`config.mk`:
```
export PLATFORM = asap7
export DESIGN_NAME = tree_serializer_hs
export DESIGN_NICKNAME = d
export VERILOG_FILES = /design/src/rtl/tree_serializer_hs_pkg.sv /design/src/rtl/tree_ser_stage.sv /design/src/rtl/tree_serializer_hs.sv
export SDC_FILE = /design/constraint.sdc
export NUM_CORES = 1
export LEC_CHECK = 0
export BUFFER_PORTS_ARGS = -buffer_cell BUFx2_ASAP7_75t_R
export CAP_MARGIN = 15
export CORE_ASPECT_RATIO = 1.5
export CORE_MARGIN = 2
export CORE_UTILIZATION = 30
export CORNER = BC
export CTS_BUF_LIST = BUFx4_ASAP7_75t_R BUFx8_ASAP7_75t_R
export DETAILED_ROUTE_END_ITERATION = 8
export MAX_ROUTING_LAYER = M5
export PLACE_DENSITY_LB_ADDON = 0.1
export SYNTH_ARGS = -nofsm -noshare
export SYNTH_HDL_FRONTEND = slang
export SYNTH_SLANG_ARGS = --single-unit
```
`constraint.sdc`:
```
# times in ps, capacitances in fF
create_clock -name CLK -period 170 [get_ports CLK]
set_input_delay 17 -clock CLK [delete_from_list [all_inputs] [get_ports CLK]]
set_output_delay 17 -clock CLK [all_outputs]
set_load 1 [all_outputs]
```
`src/rtl/tree_serializer_hs_pkg.sv`:
```
// ============================================================================
// tree_ser_pkg : shared types and helpers for the tree serializer
// Rev 1.0
// ============================================================================
`default_nettype none

package tree_ser_pkg;

  typedef enum logic {
    ST_IDLE  = 1'b0,
    ST_SHIFT = 1'b1
  } state_t;

  // Per-rank framing flags that ride alongside the mux tree.
  typedef struct packed {
    logic valid;
    logic first;
  } flag_t;

  function automatic bit is_pow2(input int n);
    return (n > 0) && ((n & (n - 1)) == 0);
  endfunction

endpackage

`default_nettype wire

```
`src/rtl/tree_ser_stage.sv`:
```
// ============================================================================
// tree_ser_stage : one registered 2:1 rank of the serializer mux tree
// Rev 1.0
// ============================================================================
`default_nettype none

module tree_ser_stage #(
  parameter int WIDTH_IN = 2
) (
  input  logic                  CLK,
  input  logic                  RESET,
  input  logic                  SEL,
  input  logic [WIDTH_IN-1:0]   D,
  output logic [WIDTH_IN/2-1:0] Q
);

  logic [WIDTH_IN/2-1:0] q_q;
  logic [WIDTH_IN/2-1:0] q_d;

  always_comb begin
    q_d = '0;
    for (int i = 0; i < WIDTH_IN / 2; i++) begin
      q_d[i] = SEL ? D[2*i+1] : D[2*i];
    end
  end

  always_ff @(posedge CLK) begin
    if (RESET) begin
      q_q <= '0;
    end else begin
      q_q <= q_d;
    end
  end

  assign Q = q_q;

endmodule

`default_nettype wire

```
`src/rtl/tree_serializer_hs.sv`:
```
// ============================================================================
// tree_serializer_hs : single-clock N:1 pipelined tree serializer, valid/ready load
// Rev 1.0
// ============================================================================
`default_nettype none

module tree_serializer_hs
  import tree_ser_pkg::*;
#(
  parameter int INPUTS_NUM = 16
) (
  input  logic                  CLK,
  input  logic                  RESET,
  input  logic [INPUTS_NUM-1:0] PAR_IN,
  input  logic                  PAR_VALID,
  output logic                  PAR_READY,
  input  logic                  MSB_FIRST,
  output logic                  SERIAL_OUT,
  output logic                  SERIAL_VALID,
  output logic                  SERIAL_FIRST,
  output logic                  UNDERRUN
);

  localparam int STAGES_NUM = $clog2(INPUTS_NUM);
  localparam int TREE_W     = 2 * INPUTS_NUM - 1;
  localparam logic [STAGES_NUM-1:0] CNT_LAST = STAGES_NUM'(INPUTS_NUM - 1);

  if (!is_pow2(INPUTS_NUM) || (INPUTS_NUM < 2)) begin : g_param_check
    $error("tree_serializer_hs: INPUTS_NUM must be a power of 2 and >= 2");
  end

  state_t                  state_q, state_d;
  logic [STAGES_NUM-1:0]   cnt_q, cnt_d;
  logic [INPUTS_NUM-1:0]   word_q, word_d;
  logic                    under_q, under_d;
  logic                    busy, at_last, accept;

  assign busy      = (state_q == ST_SHIFT);
  assign at_last   = (cnt_q == CNT_LAST);
  assign PAR_READY = ~RESET & (~busy | at_last);
  assign accept    = PAR_VALID & PAR_READY;

  always_comb begin
    state_d = state_q;
    cnt_d   = cnt_q;
    word_d  = word_q;
    under_d = 1'b0;
    if (accept) begin
      state_d = ST_SHIFT;
      cnt_d   = '0;
      for (int i = 0; i < INPUTS_NUM; i++) begin
        word_d[i] = MSB_FIRST ? PAR_IN[INPUTS_NUM-1-i] : PAR_IN[i];
      end
    end else if (busy) begin
      if (at_last) begin
        state_d = ST_IDLE;
        cnt_d   = '0;
        under_d = 1'b1;
      end else begin
        cnt_d = cnt_q + STAGES_NUM'(1);
      end
    end
  end

  always_ff @(posedge CLK) begin
    if (RESET) begin
      state_q <= ST_IDLE;
      cnt_q   <= '0;
      word_q  <= '0;
      under_q <= 1'b0;
    end else begin
      state_q <= state_d;
      cnt_q   <= cnt_d;
      word_q  <= word_d;
      under_q <= under_d;
    end
  end

  // Flat tree bus: rank k occupies INPUTS_NUM>>k bits starting at 2N - 2(N>>k).
  wire [TREE_W-1:0] tree_w;
  assign tree_w[INPUTS_NUM-1:0] = word_q;

  for (genvar k = 1; k <= STAGES_NUM; k++) begin : g_stage
    localparam int W_IN    = INPUTS_NUM >> (k - 1);
    localparam int OFF_IN  = 2 * INPUTS_NUM - 2 * W_IN;
    localparam int OFF_OUT = OFF_IN + W_IN;
    logic sel;

    if (k == 1) begin : g_sel_direct
      assign sel = cnt_q[0];
    end else begin : g_sel_delay
      // Counter bit k-1 lags k-1 cycles so it meets its word slice at rank k.
      logic [k-2:0] dly_q;
      always_ff @(posedge CLK) begin
        if (RESET) begin
          dly_q <= '0;
        end else begin
          dly_q <= (k-1)'({dly_q, cnt_q[k-1]});
        end
      end
      assign sel = dly_q[k-2];
    end

    tree_ser_stage #(.WIDTH_IN(W_IN)) u_stage (
      .CLK   (CLK),
      .RESET (RESET),
      .SEL   (sel),
      .D     (tree_w[OFF_IN +: W_IN]),
      .Q     (tree_w[OFF_OUT +: W_IN/2])
    );
  end

  flag_t flag_in;
  flag_t flag_q [STAGES_NUM];

  assign flag_in = '{valid: busy, first: busy & (cnt_q == '0)};

  always_ff @(posedge CLK) begin
    if (RESET) begin
      for (int i = 0; i < STAGES_NUM; i++) begin
        flag_q[i] <= '0;
      end
    end else begin
      flag_q[0] <= flag_in;
      for (int i = 1; i < STAGES_NUM; i++) begin
        flag_q[i] <= flag_q[i-1];
      end
    end
  end

  assign SERIAL_VALID = flag_q[STAGES_NUM-1].valid;
  assign SERIAL_FIRST = flag_q[STAGES_NUM-1].first;
  assign SERIAL_OUT   = tree_w[TREE_W-1] & flag_q[STAGES_NUM-1].valid;
  assign UNDERRUN     = under_q;

endmodule

`default_nettype wire

```
==> results of run 1 <==
-- synth_stat cells, drive strengths merged --
cell type	count	area share, %
OAI21	1	0.38
AND5	1	0.38
OR3	2	0.57
AOI21	1	0.38
BUF	17	5.3
AND4	2	0.66
OR4	2	0.66
INV	38	5.4
AOI221	16	11
AND2	1	0.28
NAND2	33	9.5
XOR2	2	1.0
DFFHQN	51	48
OA211	31	12
NOR2	14	4.0
OR5	1	0.38
AND3	2	0.57
AO21	1	0.28
-- registers in the layout (all words and copies together), names as in the netlist --
register,flops
word_q,16
g_stage.u_stage.Q,15
flag_q,8
g_stage.g_sel_delay.dly_q,6
cnt_q,4
UNDERRUN,1
busy,1
-- final cells by class --
class,count,share of cell area (%)
Multi-Input combinational cell,110,35.5
Sequential cell,51,41.2
Tap cell,90,7.28
Clock buffer,6,1.90
Inverter,38,4.61
Clock inverter,2,0.526
Timing Repair Buffer,39,8.98
-- cell usage in the layout, fill, tap and decap left out, types with 2 or more instances in the layout --
cell | Yosys | routed
AND3x1 | 2 | 2
BUFx3 | 0 | 12
OR3x1 | 2 | 2
OA211x2 | 31 | 31
AND4x1 | 2 | 2
BUFx4 | 0 | 5
DFFHQNx1 | 51 | 51
NAND2x1 | 32 | 32
NOR2x1 | 14 | 14
XOR2x2 | 2 | 2
AOI221x1 | 16 | 16
OR4x1 | 2 | 2
INVx1 | 38 | 38
BUFx6f | 3 | 3
BUFx2 | 13 | 24
-- critical path: stages (launching register included) --
cell and delay [ps]:
DFFHQNx1 41, OR4x1 35, NAND2x2 13, AND2x2 16, BUFx3 12
-- cell families after synthesis --
logic type                count (synthesis)
AOI/OAI and AO/OA                        50
xor gates and xnor gates                  2
buffers and inverters                    55
DFF                                      51
and+or+nand+nor                          58
-- worst min-delay path by stage --
| stage | startpoint | endpoint | slack [ps] | cells after the start |
|---|---|---|---|---|
| floorplan | RESET | flag_q[0][1] | 13 | 1 |
| global placement | flag_q[1][1] | flag_q[2][1] | 33 | 1 |
| detailed placement | flag_q[0][1] | flag_q[1][1] | 33 | 1 |
| CTS | PAR_VALID | busy | 0.05 | 4 |
| global route | RESET | g_stage[4].g_sel_delay.dly_q[2] | 0.2 | 3 |
| finish | RESET | g_stage[4].g_sel_delay.dly_q[2] | 0.6 | 3 |
-- power by group --
group	internal, uW	total, uW	switching, uW
registers	481	495	14.2
logic	56.9	116	59.0
clock network	106	260	154
total	644	871	227
-- stage by stage --
stage | worst slack, ps | setup TNS [ps] | total power, uW | util [%]
after floorplan | 12.3 | 0 | 606 | -
after global placement | 16.9 | 0 | 627 | 34.9
after detailed placement | 17.2 | 0 | 628 | 34.9
after CTS | -8.91 | -8.91 | 879 | 36.0
after global routing | -12.1 | -12.1 | 898 | 36.2
final | -6.67 | -6.67 | 871 | 36.2
-- routing by layer --
layer | GRT usage [%] | vias to the layer above
M1 | - | 781
M2 | 5.35 | 908
M3 | 5.98 | 45
M4 | 1.74 | 11
M5 | 1.59 | 0
M6 | - | 0
M7 | - | -
-- what timing repair did --
action / CTS / global route
resized for setup: 1 / 1
hold buffers: 1 / 0
setup buffers: 1 / 2
endpoints found under the setup margin: 1 / 1
pin swaps: 1 / 2
hold endpoints to repair: 1 / 0
==> impl_metrics.toml, run 1 <==
[timing]
post-route-period-util_pct = 104
fin_hold_ws_ps = 0.566
setup_viol = 1
fmax_mhz = 5660
slew_headroom_pct = 70.7
hold_violations = 0
maxSlewViolCount = 0
rsz0062_at_grt = "yes"
setup_ws_ps = -6.67
period_needed_ps = 177
tightest_slew_ps = 93.7
skew_ps = 2.99

[global_routing]
grt_pass1_wl_um = 766
overflow = 0
grt_max_degree = 33
grt_use_total_pct = 3.89
grt_pass1_vias = 1711

[synthesis]
ys_seq_elements = 51
ys_types = 21
synth_fa_ha_area_share_pct = 0
synth-xor-area-share_pct = 1.04
synth-seq-area-share_pct = 48.0
synth_compound_gate_area_share_pct = 23.3
netlist_instances = 216
synth-simple-area-share_pct = 17.0
yosys_warnings = 1
syn_area_sq_um = 31.0
synthesis.nets = 236
syn_area_per_cell_sq_um = 0.143
synth_comb_area_leader = "compound AO/OA/AOI/OAI gates"

[critical_path]
worstSetupEndpointType = "primary output"
rrSetupSlack_ps = 7
critPathKind = "register to primary output"
r2r_cells = 5
reg2reg_to = "word_q[4]"
endpoint = "PAR_READY"
crit_fanout = 2
startpoint_type = "register"
crit_start = "cnt_q[1]"
worst_ep_required_time_ps = 153
arrival_ps = 160
r2r_start = "cnt_q[1]"

[min_path]
min_path_type = "input port to register"

[clock_network]
cts_tree = "done"
clk_pin_slew_ps = 22
cts_root_buffer = "BUFx4"
cts-buffers-inserted = 5
clock_sinks = 51
clkLatencyLatePin_ps = 44
clk_path_buf_depth = 2
ctsHtreeMaxLevel = 2

[route]
initialDrtViolationCount = 37
dr.pass1.iters = 2
m4_length_um = 41
vias_per_cell = 5.19
vias = 1745
wire_per_inst_um = 1.38
top_layer = "M5"
post-route-drc-count = 0
m2Wirelength_um = 173
routed_wl_um = 463
wl_m3_um = 226
antenna_left = 0

[run_status]
violations = "setup timing"
status = "complete, but fails checks"

[placed_design]
dp_hpwl_um = 358
globalplace.congestion = 0.529
place_area_sq_um = 34.8
portBuffers = 24
dp.cells = 324

[power]
ir_drop_uv = 5800
power.density_nw_per_um2 = 24200
p_leak_uw = 0.0192

[finish]
stdcell_area_sq_um = 36.1
syn2layout_area_growth_pct = 16.5
drive_gt1_share_pct = 33.7
num-fill-cells = 493
layout.cells.non_filler = 336
diodes = 0
area.sequential_sq_um = 14.9
nets = 265
multi_input_area_sq_um = 12.8

[floorplanning]
rows = 45
die-area_sq_um = 202
coreArea_sq_um = 99.7
initial_core_util_pct = 31.0
die_h_um = 16.4
ios = 25
dieWidth_um = 12.3

[flow_run]
maxCapViolCount = 0
No activity file was read; power rests on OpenSTA's default activity.
==> run 2, diff against run 1 <==
- SYNTH_HIERARCHICAL: default -> 1
- SYNTH_MINIMUM_KEEP_SIZE: default -> 0
==> run 2 against run 1 <==
  * The flow finishes with violations (hold timing, setup timing)
  * Flip-flop and latch count stayed put
  * Clock power shrank 9.2%
  * Combinational power rose by 11%
  * Register-to-register slack got worse by 5 ps
  * Clock skew decreased by 0.36 ps
  * Sequential share of layout area is 2.9 points lower
  * Global-route usage fell by 0.057 points
  * Critical path type unchanged
  * Critical endpoint unchanged
  * Largest cell class unchanged
==> impl_metrics.toml, run 2 <==
[run_status]
status = "complete, but fails checks"
violations = "hold timing, setup timing"

[route]
post-route-drc-count = 0
routed_wl_um = 482
wire_per_inst_um = 1.24
initialDrtViolationCount = 52
antenna_left = 0
vias_per_cell = 4.85
dr.pass1.iters = 2
vias = 1891

[synthesis]
syn_area_sq_um = 33.9
synth.most_common_cell = "INVx1"
netlist_instances = 263
yosysTopAreaCell = "DFFHQNx1"
ys_types = 24
synth_top_flop_cell = "DFFHQNx1"
synth_area_leaders = "DFFHQNx1 (44%), AOI221x1 (9.6%), INVx1 (9.3%)"
yosys_warnings = 36
synth_common_cells = "INVx1 (72), DFFHQNx1 (51), NAND2x1 (31)"
syn_area_per_cell_sq_um = 0.129
async_flop_share_pct = 0
synthesis.nets = 283
synth_top_area_share_pct = 43.8
ys_seq_elements = 51
synth-seq-area-share_pct = 43.8

[global_routing]
grt_use_total_pct = 3.83
grt_pass1_vias = 1857
grt_max_degree = 33
overflow = 0
grt_pass1_wl_um = 817

[critical_path]
reg2reg_to = "word_q[9]"
critPathKind = "register to primary output"
startpoint_type = "register"
r2r_cells = 4
arrival_ps = 158
rrSetupSlack_ps = 2
crit_fanout = 2
crit_chain = "OR4x2 > NAND2x2 > AND2x2 > BUFx3"
crit_family = "simple AND/OR/NAND/NOR gates"
crit_slowest_cell = "DFFHQNx1"
endpoint = "PAR_READY"
r2r_start = "cnt_q[2]"
crit_buf_inv = 1
worstSetupEndpointType = "primary output"
worst-path-stages = 4
crit_start = "cnt_q[2]"
max_stage_delay_ps = 40
worst_ep_required_time_ps = 153

[finish]
syn2layout_area_growth_pct = 14.4
final_common_cell = "INVx1"
largest_reg_flops = 16
drive_gt1_share_pct = 31.1
nets = 315
largest-register = "word_q"
stdcell_area_sq_um = 38.8
diodes = 0
final_util_pct = 35.6
layout_common_cells = "INVx1 (72), DFFHQNx1 (51), NAND2x1 (31), BUFx2 (26), NOR2x1 (24)"

[clock_network]
cts_tree = "done"
clkLatencyLatePin_ps = 45
cts-buffers-inserted = 5
cts_root_buffer = "BUFx4"
clk_path_buf_depth = 2
ctsHtreeMaxLevel = 2
clock_sinks = 51
clk_pin_slew_ps = 22

[timing]
setup_viol = 1
tns_ps = -5.31
period_needed_ps = 175
slew_headroom_pct = 70.3
rsz0062_at_grt = "yes"
maxSlewViolCount = 0
hold_violations = 1
fmax_mhz = 5700
setup_ws_ps = -5.31
post-route-period-util_pct = 103
tightest_slew_ps = 94.9
fin_hold_ws_ps = -1.10
skew_ps = 2.62

[placed_design]
portBuffers = 24
globalplace.congestion = 0.537
place_area_sq_um = 37.6
dp_hpwl_um = 366

[floorplanning]
coreArea_sq_um = 109
initial_core_util_pct = 31.1
dieWidth_um = 12.7
die-area_sq_um = 216
ios = 25
rows = 47
die_h_um = 17.0

[flow_run]
maxCapViolCount = 0

[power]
ir_drop_uv = 4430
p_leak_uw = 0.0207
power.density_nw_per_um2 = 22000

[min_path]
min_path_type = "input port to register"
-- run 2: changes by cell type after synthesis, moves of 4 or more --
cell	change
BUFx2	-4
INVx1	+34
NOR2x1	+10
NOR2x2	+4
OA211x2	-15
OA21x2	+15
-- run 2: area by class of cell --
type	instances	area, sq um
Sequential cell	51	14.9
Tap cell	94	2.74
Multi-Input combinational cell	124	14.1
Timing Repair Buffer	40	3.18
Fill cell	539	70.1
Clock inverter	3	0.233
Inverter	73	3.21
Clock buffer	5	0.510
-- run 2: through the flow --
stage | setup slack [ps] | instances | total power (uW)
detailed placement | 19.3 | 376 | 634
CTS | -9.82 | 389 | 861
global placement | 20.0 | 376 | 634
floorplan | 7.97 | 263 | 616
finish | -5.31 | 390 | 854
global route | -11.3 | 390 | 882
-- run 2: cell families (layout without fill, tap and decap cells) --
logic type	count (synthesis)	after routing	synth area share [%]
buffers and inverters	88	121	14.7
AND/OR/NAND/NOR	72	72	19.9
flip-flops	51	51	43.8
AO/OA/AOI/OAI	50	50	20.6
XOR/XNOR	2	2	0.945
-- run 2: layer usage --
metal	wire length (um)	GRT usage (%)	vias up
M1	-	-	878
M2	186	5.25	963
M3	235	5.91	36
M4	39	1.60	14
M5	21	1.70	0
M6	0	-	0
M7	0	-	-
-- run 2: worst min-delay path by stage --
stage / end / cells after the start / start / slack [ps]
CTS: cnt_q[3] / 3 / RESET / 0.05
global route: flag_q[0][1] / 3 / RESET / 0.6
global placement: flag_q[0][7] / 1 / flag_q[0][5] / 33
floorplan: g_stage[3].u_stage/Q[1] / 1 / RESET / 13
finish: flag_q[0][1] / 3 / RESET / -1
detailed placement: flag_q[0][4] / 1 / flag_q[0][2] / 33
-- run 2: what timing repair did --
item / in CTS / in global routing
setup buffers: 2 / 1
gates resized for setup: 1 / 0
pin swaps: 2 / 11
setup endpoints to repair: 1 / 11
hold buffers: 3 / 0
endpoints found under the hold margin: 3 / 0
-- run 2: power by group --
part / internal, uW / switching, uW / total [uW]
Clock: 80.8 / 155 / 236
Sequential: 477 / 12.2 / 489
Combinational: 58.0 / 70.7 / 129
-- run 2: worst min-delay path: stages --
cell and delay (ps):
BUFx2 15, BUFx2 16, NOR2x1 8
==> run 3, diff against run 2 <==
- REMOVE_ABC_BUFFERS: default -> 1
==> run 3 against run 2 <==
  * Count of clock-buffer cells in the layout rose by 1
  * Clock power fell by 8.5%
  * Utilization about the same
  * Hold slack gained 6.0 ps
  * Sequential power about the same
  * Largest cell class unchanged
  * Power shrank 2.1%
  * Non-clock buffer count down 3
  * Critical path depth is the same
  * Largest power group unchanged
  * The flow finishes with violations (setup timing)
  * Register-to-register slack is essentially flat
==> impl_metrics.toml, run 3 (same netlist as run 2, synthesis figures left out) <==
[run_status]
status = "complete, but fails checks"
violations = "setup timing"

[timing]
period_needed_ps = 175
skew_ps = 2.74
hold_violations = 0
tns_ps = -5.03
post-route-period-util_pct = 103
rsz0062_at_grt = "yes"
setup_ws_ps = -5.03
setup_viol = 1
fmax_mhz = 5710
slew_headroom_pct = 69.7
fin_hold_ws_ps = 4.91
tightest_slew_ps = 97.1
maxSlewViolCount = 0

[route]
routed_wl_um = 481
wire_per_inst_um = 1.25
m4_length_um = 35
wl_m3_um = 237
antenna_left = 0
vias_per_cell = 4.96
m2Wirelength_um = 182
vias = 1908
initialDrtViolationCount = 13
post-route-drc-count = 0
dr.pass1.iters = 3

[critical_path]
worst_ep_required_time_ps = 153
arrival_ps = 158
max_stage_delay_ps = 40
rrSetupSlack_ps = 2
r2r_start = "cnt_q[2]"
crit_chain = "OR4x2 > NAND2x2 > AND2x2 > BUFx3"
crit_slowest_cell = "DFFHQNx1"
critPathKind = "register to primary output"
r2r_cells = 4
startpoint_type = "register"
worstSetupEndpointType = "primary output"
crit_fanout = 2
reg2reg_to = "word_q[9]"

[finish]
layout_common_cells = "INVx1 (72), DFFHQNx1 (51), NAND2x1 (31), BUFx2 (26), NOR2x1 (24)"
num-fill-cells = 537
multi_input_area_sq_um = 14.1
drive_gt1_share_pct = 29.9
diodes = 0
nets = 312
syn2layout_area_growth_pct = 14.3
area.sequential_sq_um = 14.9
largest-register = "word_q"
final_common_cell = "INVx1"
layout.cells.non_filler = 385
largest_reg_flops = 16

[floorplanning]
ios = 25
die_h_um = 17.0
dieWidth_um = 12.7
rows = 47
die-area_sq_um = 216
coreArea_sq_um = 109
initial_core_util_pct = 31.1

[global_routing]
overflow = 0
grt_use_total_pct = 3.71
grt_max_degree = 36
grt_pass1_wl_um = 780
grt_pass1_vias = 1794

[power]
power.density_nw_per_um2 = 21600
total_power_uw = 836
p_leak_uw = 0.0208
ir_drop_uv = 4180

[min_path]
worstHoldEndpoint = "word_q[14]"
min_path_type = "input port to register"
worstHoldStart = "PAR_IN[14]"
worstHoldPathCells = 4

[clock_network]
clock_sinks = 51
clk_pin_slew_ps = 20
ctsHtreeMaxLevel = 2
clk_path_buf_depth = 2
cts_root_buffer = "BUFx4"
cts-buffers-inserted = 5
cts_tree = "done"
clkLatencyLatePin_ps = 43

[placed_design]
portBuffers = 24
dp_hpwl_um = 360
globalplace.congestion = 0.525
dp.cells = 375
pre_cts_ws_ps = 18.6

[flow_run]
maxCapViolCount = 0
[run 3: final cells by class]
cell class / instances / share of cell area, %
clock buffer: 6 / 1.58
tap: 94 / 7.07
multi-input combinational: 124 / 36.3
timing repair buffer: 37 / 8.42
inverter: 73 / 8.27
sequential: 51 / 38.3
[run 3: worst max-delay path: cells and delay by family, from the launching register on]
family / cells / cell delay (ps)
and+or+nand+nor: 3 / 63
DFF: 1 / 40
buffers and inverters: 1 / 12
[run 3: metal layers]
metal | track usage [%] | share of wire [%]
M4 | 1.40 | 7.3
M5 | 1.60 | 5.2
M6 | - | 0
M3 | 5.77 | 49
M2 | 5.17 | 38
M7 | - | 0
[run 3: report_power, final]
part	switching (uW)	internal, uW	total (uW)
sequential	11.8	478	490
combinational	71.1	59.2	130
clock	131	85.2	216
total	214	622	836
[run 3: worst max-delay path by stage]
stage / startpoint / slack [ps] / endpoint
after floorplan: cnt_q[0] / 11 / PAR_READY
after global placement: cnt_q[0] / 19 / word_q[9]
after detailed placement: cnt_q[1] / 19 / word_q[9]
after CTS: cnt_q[2] / -9 / PAR_READY
after global routing: cnt_q[1] / -10 / PAR_READY
final: cnt_q[2] / -5 / PAR_READY
[run 3: per-stage QoR]
stage / utilization (%) / instance area, sq um
2_1_floorplan: - / 32.2
3_3_place_gp: 34.7 / 37.8
3_5_place_dp: 34.7 / 37.8
4_1_cts: 35.5 / 38.7
5_1_grt: 35.6 / 38.8
6_report: 35.6 / 38.8
[run 3: repair_timing]
item / CTS / global route
hold buffers: 3 / 0
endpoints found under the hold margin: 10 / 0
pin swaps: 1 / 8
endpoints found under the setup margin: 1 / 1
gates cloned: 0 / 0
gates resized for setup: 1 / 0
setup buffers: 0 / 1
